$ cat config.mk
export PLATFORM = asap7
export DESIGN_NAME = decimal_entry_peripheral
export DESIGN_NICKNAME = d
export VERILOG_FILES = /design/src/rtl/decimal_entry_peripheral_pkg.sv /design/src/rtl/decimal_entry_peripheral_button_conditioner.sv /design/src/rtl/decimal_entry_peripheral.sv
export SDC_FILE = /design/constraint.sdc
export NUM_CORES = 1
export LEC_CHECK = 0
export BUFFER_PORTS_ARGS = -buffer_cell BUFx2_ASAP7_75t_R
export CORE_ASPECT_RATIO = 0.75
export CORE_UTILIZATION = 25
export CORNER = TC
export DETAILED_ROUTE_END_ITERATION = 10
export GPL_TIMING_DRIVEN = 1
export PLACE_DENSITY_LB_ADDON = 0.08
export RECOVER_POWER = 50
export SLEW_MARGIN = 10
export SYNTH_ARGS = -nofsm -noshare
export SYNTH_HDL_FRONTEND = slang
export SYNTH_SLANG_ARGS = --single-unit
$ cat constraint.sdc
# times in ps, capacitances in fF
create_clock -name clk -period 1088 [get_ports clk]
set_clock_uncertainty 15 [all_clocks]
set_input_delay 217.6 -clock clk [delete_from_list [all_inputs] [get_ports clk]]
set_output_delay 217.6 -clock clk [all_outputs]
set_load 2 [all_outputs]
$ cat src/rtl/decimal_entry_peripheral_pkg.sv
// Shared types and constants for the decimal entry peripheral and the signed decimal display.
package decimal_entry_peripheral_pkg;

  localparam int DIGIT_MAX = 9;
  localparam int ACC_W     = 30;

  typedef logic signed [31:0] data_t;

  // Listed in priority order: lower value wins when pulses coincide.
  typedef enum logic [1:0] {
    KEY_CLEAR = 2'd0,
    KEY_ENTER = 2'd1,
    KEY_NEG   = 2'd2,
    KEY_DIGIT = 2'd3
  } key_idx_e;

  function automatic data_t signed_entry(input logic [ACC_W-1:0] acc, input logic neg);
    data_t mag;
    mag = data_t'({{(32-ACC_W){1'b0}}, acc});
    return neg ? -mag : mag;
  endfunction

endpackage

$ cat src/rtl/decimal_entry_peripheral_button_conditioner.sv
// Active-low push-button conditioner: 2-flop synchronizer, level debounce,
// one-cycle press pulse on an accepted 1->0 transition.
module button_conditioner #(
  parameter int DEBOUNCE_CYCLES = 500000
) (
  input  logic clk,
  input  logic rst_n,
  input  logic key_n_i,
  output logic press_o
);

  localparam int CNT_W = $clog2(DEBOUNCE_CYCLES + 1);

  logic             sync1_q, sync2_q;
  logic             stable_q, stable_d;
  logic             pulse_q, pulse_d;
  logic [CNT_W-1:0] cnt_q, cnt_d;

  // Counter only runs while the synced level disagrees with the stable level;
  // any agreement drops it back to zero.
  always_comb begin
    stable_d = stable_q;
    cnt_d    = '0;
    pulse_d  = 1'b0;
    if (sync2_q != stable_q) begin
      if (cnt_q == CNT_W'(DEBOUNCE_CYCLES - 1)) begin
        stable_d = sync2_q;
        pulse_d  = ~sync2_q;
      end else begin
        cnt_d = cnt_q + 1'b1;
      end
    end
  end

  always_ff @(posedge clk or negedge rst_n) begin
    if (!rst_n) begin
      sync1_q  <= 1'b1;
      sync2_q  <= 1'b1;
      stable_q <= 1'b1;
      pulse_q  <= 1'b0;
      cnt_q    <= '0;
    end else begin
      sync1_q  <= key_n_i;
      sync2_q  <= sync1_q;
      stable_q <= stable_d;
      pulse_q  <= pulse_d;
      cnt_q    <= cnt_d;
    end
  end

  assign press_o = pulse_q;

endmodule

$ cat src/rtl/decimal_entry_peripheral.sv
// Signed decimal keypad entry: builds acc = acc*10 + d from debounced buttons and
// hands the committed value to the CPU through a valid/rd handshake.
module decimal_entry_peripheral
  import decimal_entry_peripheral_pkg::*;
#(
  parameter int DEBOUNCE_CYCLES = 500000,
  parameter int MAX_DIGITS      = 9
) (
  input  logic        clk,
  input  logic        rst_n,
  input  logic [3:0]  sw,
  input  logic        key_digit_n,
  input  logic        key_neg_n,
  input  logic        key_enter_n,
  input  logic        key_clear_n,
  input  logic        rd,
  output logic [31:0] dout,
  output logic        valid,
  output logic [31:0] entry,
  output logic [3:0]  digit_count,
  output logic        err,
  output logic        lost
);

  logic [3:0] keys_n;
  logic [3:0] press;

  assign keys_n[KEY_CLEAR] = key_clear_n;
  assign keys_n[KEY_ENTER] = key_enter_n;
  assign keys_n[KEY_NEG]   = key_neg_n;
  assign keys_n[KEY_DIGIT] = key_digit_n;

  for (genvar i = 0; i < 4; i++) begin : g_key
    button_conditioner #(.DEBOUNCE_CYCLES(DEBOUNCE_CYCLES)) u_cond (
      .clk     (clk),
      .rst_n   (rst_n),
      .key_n_i (keys_n[i]),
      .press_o (press[i])
    );
  end

  logic [ACC_W-1:0] acc_q, acc_d;
  logic             neg_q, neg_d;
  logic [3:0]       count_q, count_d;
  data_t            dout_q, dout_d;
  logic             valid_q, valid_d;
  logic             err_q, err_d;
  logic             lost_q, lost_d;
  data_t            entry_val;

  assign entry_val = signed_entry(acc_q, neg_q);

  // rd is applied first so that an enter in the same cycle can re-arm valid.
  always_comb begin
    acc_d   = acc_q;
    neg_d   = neg_q;
    count_d = count_q;
    dout_d  = dout_q;
    valid_d = valid_q;
    err_d   = err_q;
    lost_d  = lost_q;
    if (rd) begin
      valid_d = 1'b0;
      lost_d  = 1'b0;
    end
    if (press[KEY_CLEAR]) begin
      acc_d   = '0;
      neg_d   = 1'b0;
      count_d = '0;
      err_d   = 1'b0;
    end else if (press[KEY_ENTER]) begin
      if (!valid_q || rd) begin
        dout_d  = entry_val;
        valid_d = 1'b1;
        acc_d   = '0;
        neg_d   = 1'b0;
        count_d = '0;
      end else begin
        lost_d = 1'b1;
      end
    end else if (press[KEY_NEG]) begin
      neg_d = ~neg_q;
    end else if (press[KEY_DIGIT]) begin
      if ((sw <= 4'(DIGIT_MAX)) && (count_q < 4'(MAX_DIGITS))) begin
        acc_d   = (acc_q << 3) + (acc_q << 1) + ACC_W'(sw);
        count_d = count_q + 1'b1;
      end else begin
        err_d = 1'b1;
      end
    end
  end

  always_ff @(posedge clk or negedge rst_n) begin
    if (!rst_n) begin
      acc_q   <= '0;
      neg_q   <= 1'b0;
      count_q <= '0;
      dout_q  <= '0;
      valid_q <= 1'b0;
      err_q   <= 1'b0;
      lost_q  <= 1'b0;
    end else begin
      acc_q   <= acc_d;
      neg_q   <= neg_d;
      count_q <= count_d;
      dout_q  <= dout_d;
      valid_q <= valid_d;
      err_q   <= err_d;
      lost_q  <= lost_d;
    end
  end

  assign dout        = dout_q;
  assign valid       = valid_q;
  assign entry       = entry_val;
  assign digit_count = count_q;
  assign err         = err_q;
  assign lost        = lost_q;

endmodule

==> run metrics, run 1 <==
outcome finished with violations; failing checks max-capacitance violations, max-slew violations; Num CTS Buffers 17; Cell variety after synth 37; WL/cell 2.68 um; post-synthesis instance area approximately 170 um^2; asr flop ratio synth between 90% and 100%; worst relative slew slack -50.5%; final worst path period share between 70% and 80%; RSZ-0062 raised after global routing false; number of buffers added on ports between 80 and 90; final hold vios 0; Rows a little over 80; Detailed Place HPWL about 3200 um; worst slack at placement a little under 400 ps; Die X roughly 32 um; Setup-failing EPs final 0; Setup crit start kind flop; first-pass GRT wire length about 6700 um; drt first-iter violations 278; share of cells above drive strength 1 28.4%; Avg Inst Size Synth 0.133 um^2; Post-Layout Cell Count ~1700; CP Max Fanout 12; CP cell instances AND4x1 -> AND3x1 -> AND5x1 -> AND5x1 -> AND5x1 -> AO21x1 -> XNOR2x2 -> BUFx2; post-layout minimum cycle time just under 800 ps; DRC 0; gp weighted congestion approximately 0.55; Mapped Cells 1279; Nets approximately 1500; IO Pins roughly 80; Static Leakage roughly 170 nW; total gr overflow 0; CTS tree done; GR Util All Layers under 10%; CP Class flop to output pin; post-route ant nets 0; CTS Buffer Depth 2; H-tree depth 4; Post-CTS Setup Bufs 0; pwr/cell area roughly 1700 nW/um^2; Hold-fix buffers, CTS 0; drt pass-1 iters 4; MaxCap Viol Count 1; peak supply drop between 1 and 1.5 mV; Slew Limit Fails between 100 and 150; Area growth, synth to finish 12.9%; largest net degree at the start of global routing 102; CTS root buf BUFx8; core area 674 um^2; Crit-path slowest cell DFFASRHQNx1; Peak Freq roughly 1300 MHz; die span in y 24.6 um; die area around 800 um^2; post-cts resize count 0; register area share after synthesis roughly 36%; TNS Setup 0 ps; worst skew pair latency between 80 and 90 ps; final wirelength roughly 4600 um; slowest stage delay, CP 104 ps; flop2flop setup slack ~560 ps; setup ws final 298 ps; synthesis warning total 1; number of global-route vias before repair 10800; Tot Pwr about 0.33 mW; Synth Register Bits around 160; highest-count cells in the layout ignoring fill and taps DFFASRHQNx1 (161), TIEHIx1 (161), INVx1 (121), AND3x1 (109), NAND2x1 (105); Antenna Cells 0; CP Data Required Time roughly 860 ps; most used cell, CP AND5x1; Initial Utilization between 20 and 30%; worst hold path class flop to flop; via count 12600; crit path DAT approximately 560 ps; Worst-Margin Slew around 480 ps; top_reg_cell synth DFFASRHQNx1; Final Util between 20% and 30%; Clock Pin Slew Worst Setup and Hold Paths 14 ps; placed insts around 1700; clock sink count 161; vias per std cell between 7 and 8; CP endpoint kind output pin
==> sequential cells by signal, indices dropped and copies added (netlist names) <==
signal	count
neg_q	1
valid	1
err	1
g_key.u_cond.sync2_q	4
g_key.u_cond.cnt_q	76
lost	1
acc_q	30
g_key.u_cond.press_o	4
g_key.u_cond.sync1_q	4
digit_count	4
g_key.u_cond.stable_q	4
dout	31
==> final cells by class <==
class	instances	area (um^2)
inverter	121	5.29
fill	3208	482
multi-input combinational	928	99.0
tie	161	7.04
tap	208	6.07
timing repair buffer	90	6.68
clock buffer	23	6.14
clock inverter	9	1.06
sequential	161	61.0
==> critical path: cells and delay by family (launching register included) <==
| family | cells | cell delay [ps] |
|---|---|---|
| and+or+nand+nor | 5 | 277 |
| DFF | 1 | 104 |
| xor gates and xnor gates | 1 | 37 |
| AOI/OAI and AO/OA | 1 | 26 |
| buffers and inverters | 1 | 23 |
==> cell families after synthesis <==
kind of cell | synth area share (%)
AOI/OAI and AO/OA | 17.6
and+or+nand+nor | 29.1
DFF | 35.8
other | 0.0257
buffers and inverters | 6.02
adders and majority gates | 1.16
xor gates and xnor gates | 10.3
==> per-stage QoR <==
step / instance area (um^2) / hold slack [ps]
finish: 192 / 27.4
global placement: 185 / 32.8
floorplan: 177 / 31.6
CTS: 193 / 27.2
global route: 192 / 29.2
detailed placement: 185 / 32.5
==> per-layer routing <==
metal	routed length [um]	vias up	global-route usage [%]
M5	62	0	1.36
M1	-	4638	-
M2	2310	7452	19.1
M3	1940	473	11.7
M6	0	0	0
M7	0	-	0
M4	246	60	2.01
==> cells in the mapped netlist (all sizes together), types with 26 or more instances <==
cell / instances / area share, %
AO21: 98 / 5.0
BUF: 68 / 2.9
AO22: 26 / 2.0
INV: 121 / 3.1
AND4: 30 / 1.8
XNOR2: 62 / 5.8
OR2: 40 / 2.1
OAI21: 38 / 2.6
NAND2: 105 / 5.4
AND2: 93 / 4.8
AND3: 109 / 5.6
NOR2: 45 / 2.3
XOR2: 47 / 4.4
OR3: 70 / 3.6
DFFASRHQN: 161 / 36
OA21: 29 / 1.7
==> power by group <==
part	total (mW)	switching, mW	leakage, nW	internal, mW
Combinational	0.0170	0.0119	132	0.00491
Sequential	0.103	0.00203	23.2	0.101
Clock	0.206	0.0837	10.6	0.122
Total	0.327	0.0977	166	0.229
==> final timing paths <==
| kind | from | to | cells after the start |
|---|---|---|---|
| setup / recovery | acc_q[3] | entry[25] | 8 |
| hold / removal | g_key[2].u_cond.sync1_q | g_key[2].u_cond.sync2_q | 1 |
| setup reg to reg | acc_q[23] | acc_q[28] | 9 |
| hold reg to reg | g_key[2].u_cond.sync1_q | g_key[2].u_cond.sync2_q | 1 |
| max in group asynchronous | rst_n | g_key[0].u_cond.sync1_q | 2 |
| min in group asynchronous | rst_n | g_key[3].u_cond.cnt_q[15] | 1 |
Note: power is estimated with default switching activity, not from simulation.
==> run 2, diff against run 1 <==
==> constraint.sdc (replaced) <==
# times in ps, capacitances in fF
create_clock -name clk -period 745 [get_ports clk]
set_clock_uncertainty 15 [all_clocks]
set_input_delay 149 -clock clk [delete_from_list [all_inputs] [get_ports clk]]
set_output_delay 149 -clock clk [all_outputs]
set_load 2 [all_outputs]
==> run 2 against run 1 <==
The flow finishes with violations (max-slew violations). Sequential cell count unchanged. Highest routed layer unchanged. Largest cell class unchanged. Sequential power increased by 47%. Routed wire length decreased by 0.66%. Utilization increased by 0.19 points. Non-clock buffer count increased by 14. Critical endpoint unchanged. First-iteration DRC count increased by 9.4%. Critical path depth unchanged. Setup slack got worse by 270 ps. Worst hold slack improved by 1.7 ps. Largest power group unchanged.
==> run metrics, run 2 (synthesis gave the netlist of run 1 again) <==
Hold-fix buffers, CTS 0 (unchanged); clock sink count 161 (unchanged); drt first-iter violations 304 (+9.4%); final worst path period share between 90 and 100%; flop2flop setup slack 220 ps (-343 ps); CP Data Required Time 581 ps (-274 ps); Static Leakage 169 nW (+1.5%); number of global-route vias before repair 11100 (+2.1%); hold_ws 29.1 ps (+1.65 ps); CP Max Fanout 11 (-1); Nets 1507 (+0.94%); core area 674 um^2 (unchanged); WP depth 8 (unchanged); Clock Pin Slew Worst Setup and Hold Paths 14 ps (about the same); sw power 0.142 mW (+45%); first-pass GRT wire length 6710 um (+0.15%); peak supply drop 2.26 mV (+57%); Setup crit start kind flop; Antenna Cells 0 (unchanged); Sw Share 30.1% (+0.17 points); worst skew pair latency 83 ps (about the same); Rows 83 (unchanged); CTS Buffer Depth 2 (unchanged); share of cells above drive strength 1 29.0% (+0.62 points); worst relative slew slack -28.5% (+22 points); FF-to-FF path depth 9 (unchanged); Flop pwr share 32.0% (+0.3 points); Pint 0.329 mW (+44%); slowest stage delay, CP 97 ps (-7 ps); Peak Freq 1400 MHz; IO Pins 82 (unchanged); Crit-path slowest cell DFFASRHQNx1; Largest register FFs 76 (unchanged); failing checks max-slew violations; Post-Layout Cell Count 1714 (+0.76%); TNS Setup 0 ps (unchanged); fillers 3203 (-0.16%); Reg with most FFs g_key.u_cond.cnt_q; outcome finished with violations; Die X 32.1 um (unchanged); post-layout minimum cycle time approximately 710 ps; Hold Path Sink g_key[2].u_cond.sync2_q; FF+latch area 61.0 um^2 (unchanged); WL/cell 2.64 um (-1.4%); Tot Pwr 0.471 mW (+44%); gp weighted congestion 0.541 (-0.79%); CTS tree done; final wirelength 4530 um (-0.66%); worst hold path class flop to flop; post-route ant nets 0 (unchanged); GR Util All Layers 6.89% (-0.018 points); Num CTS Buffers 17 (unchanged); Slew Limit Fails 72 (-29%); CTS root buf BUFx8; total gr overflow 0 (unchanged); pwr/cell area 2430 nW/um^2 (+43%); post-cts resize count 0 (unchanged); Initial Utilization 25.3% (unchanged); via count 12500 (-1.3%); Clock power frac 62.6% (-0.5 points); CP Class flop to output pin; Post-CTS Setup Bufs 0 (unchanged); Multi-input gate area 99.0 um^2 (unchanged); final hold vios 0 (unchanged); reg2reg start acc_q[23]; CP endpoint kind output pin; largest net degree at the start of global routing 72 (-29%); Detailed Place HPWL 3310 um (+1.9%); Crit path buffers/inverters 1 (unchanged); die area 791 um^2 (unchanged); CP top delay family simple AND/OR/NAND/NOR gates; H-tree depth 4 (unchanged); die span in y 24.6 um (unchanged); crit path DAT 549 ps (-8 ps); Area growth, synth to finish 13.6%; Combinational Power Share 5.3% (about the same); Hold Path Origin g_key[2].u_cond.sync1_q; DRC 0 (unchanged); placed insts 1683 (+0.84%); Cells on Worst Hold Path 1 (unchanged); MaxCap Viol Count 0 (-1); RSZ-0062 raised after global routing false; number of buffers added on ports 81 (unchanged); highest-count cells in the layout ignoring fill and taps DFFASRHQNx1 (161), TIEHIx1 (161), INVx1 (121), AND3x1 (109), NAND2x1 (105); CP cell instances AND4x1 -> AND3x1 -> AND5x1 -> AND5x1 -> AND5x1 -> AO21x1 -> XNOR2x2 -> BUFx2; Final Util 28.7% (+0.19 points); drt pass-1 iters 4 (unchanged); Worst-Margin Slew 411 ps (-70.2 ps); most used cell, CP AND5x1; vias per std cell 7.27 (-2.1%); Critical R2R Capture acc_q[28]; Setup-failing EPs final 0 (unchanged)
## run 2: changes by cell type in the layout (fill, tap and decap cells not counted), sizes merged
cell	delta
BUF	+13
INV	-1
CKINVDC	+1
## run 2: layout make-up
cell class / count / share of cell area [%]
repair buffers: 104 / 4.07
tie cells: 161 / 3.64
flip-flops and latches: 161 / 31.5
clock buffers: 22 / 3.07
well taps: 208 / 3.13
inverters: 121 / 2.73
clock inverters: 9 / 0.678
multi-input cells: 928 / 51.1
## run 2: worst max path at each step
stage / slack [ps] / endpoint / start
2_1_floorplan: 184 / entry[25] / acc_q[0]
3_5_place_dp: 121 / entry[25] / acc_q[1]
6_report: 32 / entry[25] / acc_q[1]
4_1_cts: 27 / entry[25] / acc_q[1]
5_1_grt: 12 / entry[25] / acc_q[1]
3_3_place_gp: 124 / entry[25] / acc_q[1]
## run 2: stage by stage
stage,area [um^2],worst slack (ps)
3_5_place_dp,187,121
6_report,194,31.7
4_1_cts,194,27.0
5_1_grt,194,11.8
2_1_floorplan,177,184
3_3_place_gp,187,124
## run 2: layer usage
metal  routed length (um)  share of wire (%)  vias to the layer above  GRT usage [%]
M5                     59                1.3                        0           1.37
M7                      0                  0                        -              0
M6                      0                  0                        0              0
M3                   1970                 43                      398           11.9
M2                   2290                 50                     7336           18.8
M1                      -                  -                     4665              -
M4                    220                4.9                       54           1.83
## run 2: power groups by stage
stage                     registers [mW]  logic [mW]  clock network, mW
after CTS                          0.151      0.0259              0.303
after floorplan                    0.154      0.0170                  0
after global routing               0.151      0.0274              0.311
after global placement             0.154      0.0260                  0
after detailed placement           0.154      0.0258                  0
final                              0.151      0.0251              0.295
==> run 3, diff against run 2 <==
--- a/config.mk
+++ b/config.mk
@@ -7,6 +7,7 @@
 export LEC_CHECK = 0
 export BUFFER_PORTS_ARGS = -buffer_cell BUFx2_ASAP7_75t_R
 export CORE_ASPECT_RATIO = 0.75
+export CORE_MARGIN = 2.5
 export CORE_UTILIZATION = 25
 export CORNER = TC
 export DETAILED_ROUTE_END_ITERATION = 10
==> run 3 against run 2 <==
Largest cell class unchanged. Critical path depth did not move. Register-to-register slack improved by 29 ps. First-iteration DRC count fell by 13%. Final area fell by 0.16%. The run still ends with max-slew violations unresolved. Largest power group unchanged.
==> run metrics, run 3 (synthesis gave the netlist of run 1 again) <==
sw power 0.141 mW (-0.17%); worst hold path class flop to flop; final wirelength 4670 um (+2.9%); M2 Wirelength 2320 um (+1.3%); Hold-fix buffers, CTS 0 (unchanged); drt first-iter violations 263 (-13%); Peak Freq 1410 MHz (+0.24%); Reg with most FFs g_key.u_cond.cnt_q; Combinational Power Share 5.2% (about the same); first-pass GRT wire length 6840 um (+1.9%); Flop pwr share 31.9% (about the same); Initial Utilization 25.6% (+0.31 points); largest net degree at the start of global routing 91 (+26%); CTS tree done; Antenna Cells 0 (unchanged); Hold Path Sink g_key[0].u_cond.sync2_q; highest-count cells in the layout ignoring fill and taps DFFASRHQNx1 (161), TIEHIx1 (161), INVx1 (121), AND3x1 (109), NAND2x1 (105); Crit. Startpoint acc_q[0]; CTS Buffer Depth 2 (unchanged); WL/cell 2.73 um (+3.1%); IO Pins 82 (unchanged); Pint 0.332 mW (+0.82%); M3 WL 1940 um (-1.2%); failing checks max-slew violations; post-layout minimum cycle time 712 ps (-1.74 ps); Multi-input gate area 99.0 um^2 (unchanged); Worst-Margin Slew 450 ps (+38.5 ps); Num CTS Buffers 17 (unchanged); Setup-failing EPs final 0 (unchanged); reg2reg start acc_q[0]; Largest register FFs 76 (unchanged); Critical R2R Capture acc_q[24]; clock sink count 161 (unchanged); MaxCap Viol Count 0 (unchanged); Clock power frac 62.8% (+0.2 points); CP endpoint kind output pin; via count 12500 (+0.088%); worst relative slew slack -40.5% (-12 points); CP Max Fanout 10 (-1); H-tree depth 4 (unchanged); fillers 3209 (+0.19%); core area 666 um^2 (-1.2%); drt pass-1 iters 4 (unchanged); Cells on Worst Hold Path 1 (unchanged); die area 970 um^2 (+23%); post-route ant nets 0 (unchanged); Detailed Place HPWL 3440 um (+3.8%); Sw Share 29.9% (-0.21 points); Nets 1506 (-0.066%); peak supply drop 2.04 mV (-9.6%); TNS Setup 0 ps (unchanged); worst skew pair latency 86 ps (+3 ps); Die X 35.1 um (+9.3%); die span in y 27.6 um (+12%); FF-to-FF path depth 8 (-1); Slew Limit Fails 91 (+26%); WL M4 337 um (+53%); pwr/cell area 2450 nW/um^2 (+0.68%); total gr overflow 0 (unchanged); dpl cell area 186 um^2 (-0.16%); CP Data Required Time 581 ps (about the same); CP Class flop to output pin; Hold Path Origin g_key[0].u_cond.sync1_q; final hold vios 0 (unchanged); DRC 0 (unchanged); Post-CTS Setup Bufs 0 (unchanged); share of cells above drive strength 1 29.0% (-0.047 points); number of buffers added on ports 81 (unchanged); hold_ws 28.5 ps (-0.614 ps); gp weighted congestion 0.560 (+3.4%); final worst path period share 95.5% (-0.23 points); Setup crit start kind flop; number of global-route vias before repair 10900 (-1.8%); post-cts resize count 0 (unchanged); RSZ-0062 raised after global routing false; CTS root buf BUFx8; Area growth, synth to finish 13.5%; Static Leakage 168 nW (about the same); FF+latch area 61.0 um^2 (unchanged); outcome finished with violations; design area 193 um^2 (-0.16%); Rows 82 (-1.2%); GR Util All Layers 5.73% (-1.2 points); vias per std cell 7.28 (+0.26%); flop2flop setup slack 248 ps (+29 ps); Clock Pin Slew Worst Setup and Hold Paths 13 ps (about the same); crit path DAT 548 ps (-2 ps)
-- run 3: cell type report --
| class | count | share of cell area [%] |
|---|---|---|
| Multi-Input combinational cell | 928 | 51.2 |
| Sequential cell | 161 | 31.6 |
| Timing Repair Buffer | 103 | 4.03 |
| Tie cell | 161 | 3.64 |
| Tap cell | 206 | 3.11 |
| Clock buffer | 21 | 3.10 |
| Inverter | 121 | 2.74 |
| Clock inverter | 10 | 0.573 |
-- run 3: power groups by stage --
stage | logic [mW] | clock network (mW) | registers [mW]
after detailed placement | 0.0253 | 0 | 0.154
after global routing | 0.0269 | 0.315 | 0.151
after global placement | 0.0254 | 0 | 0.154
after floorplan | 0.0170 | 0 | 0.154
after CTS | 0.0253 | 0.305 | 0.151
final | 0.0247 | 0.297 | 0.151
-- run 3: critical path, stage by stage (launching register included) --
cell and delay (ps):
DFFASRHQNx1 97, AND4x1 50, AND3x1 56, AND5x1 64, AND5x1 51, AND5x1 52
AO21x1 26, XNOR2x2 37, BUFx2 23
-- run 3: per-layer routing --
| metal | global-route usage, % | up-vias | part of all wire [%] |
|---|---|---|---|
| M1 | - | 4663 | - |
| M2 | 15.3 | 7279 | 50 |
| M3 | 9.44 | 456 | 42 |
| M4 | 2.13 | 64 | 7.2 |
| M5 | 1.34 | 2 | 1.5 |
| M6 | 0 | 0 | 0 |
| M7 | 0 | - | 0 |
-- run 3: worst max path at each step --
stage,end,slack (ps),cells after the start
6_report,entry[25],33,8
5_1_grt,entry[25],13,8
4_1_cts,entry[25],25,8
3_5_place_dp,entry[25],126,8
3_3_place_gp,entry[25],134,8
2_1_floorplan,entry[25],184,8
-- run 3: stage by stage --
| step | util (%) | total power [mW] | setup slack (ps) | std cells |
|---|---|---|---|---|
| floorplan | - | 0.171 | 184 | 1439 |
| global placement | 28.0 | 0.180 | 134 | 1679 |
| detailed placement | 28.0 | 0.180 | 126 | 1679 |
| CTS | 29.0 | 0.482 | 25.4 | 1710 |
| global route | 29.0 | 0.493 | 13.4 | 1711 |
| finish | 29.0 | 0.473 | 33.5 | 1711 |
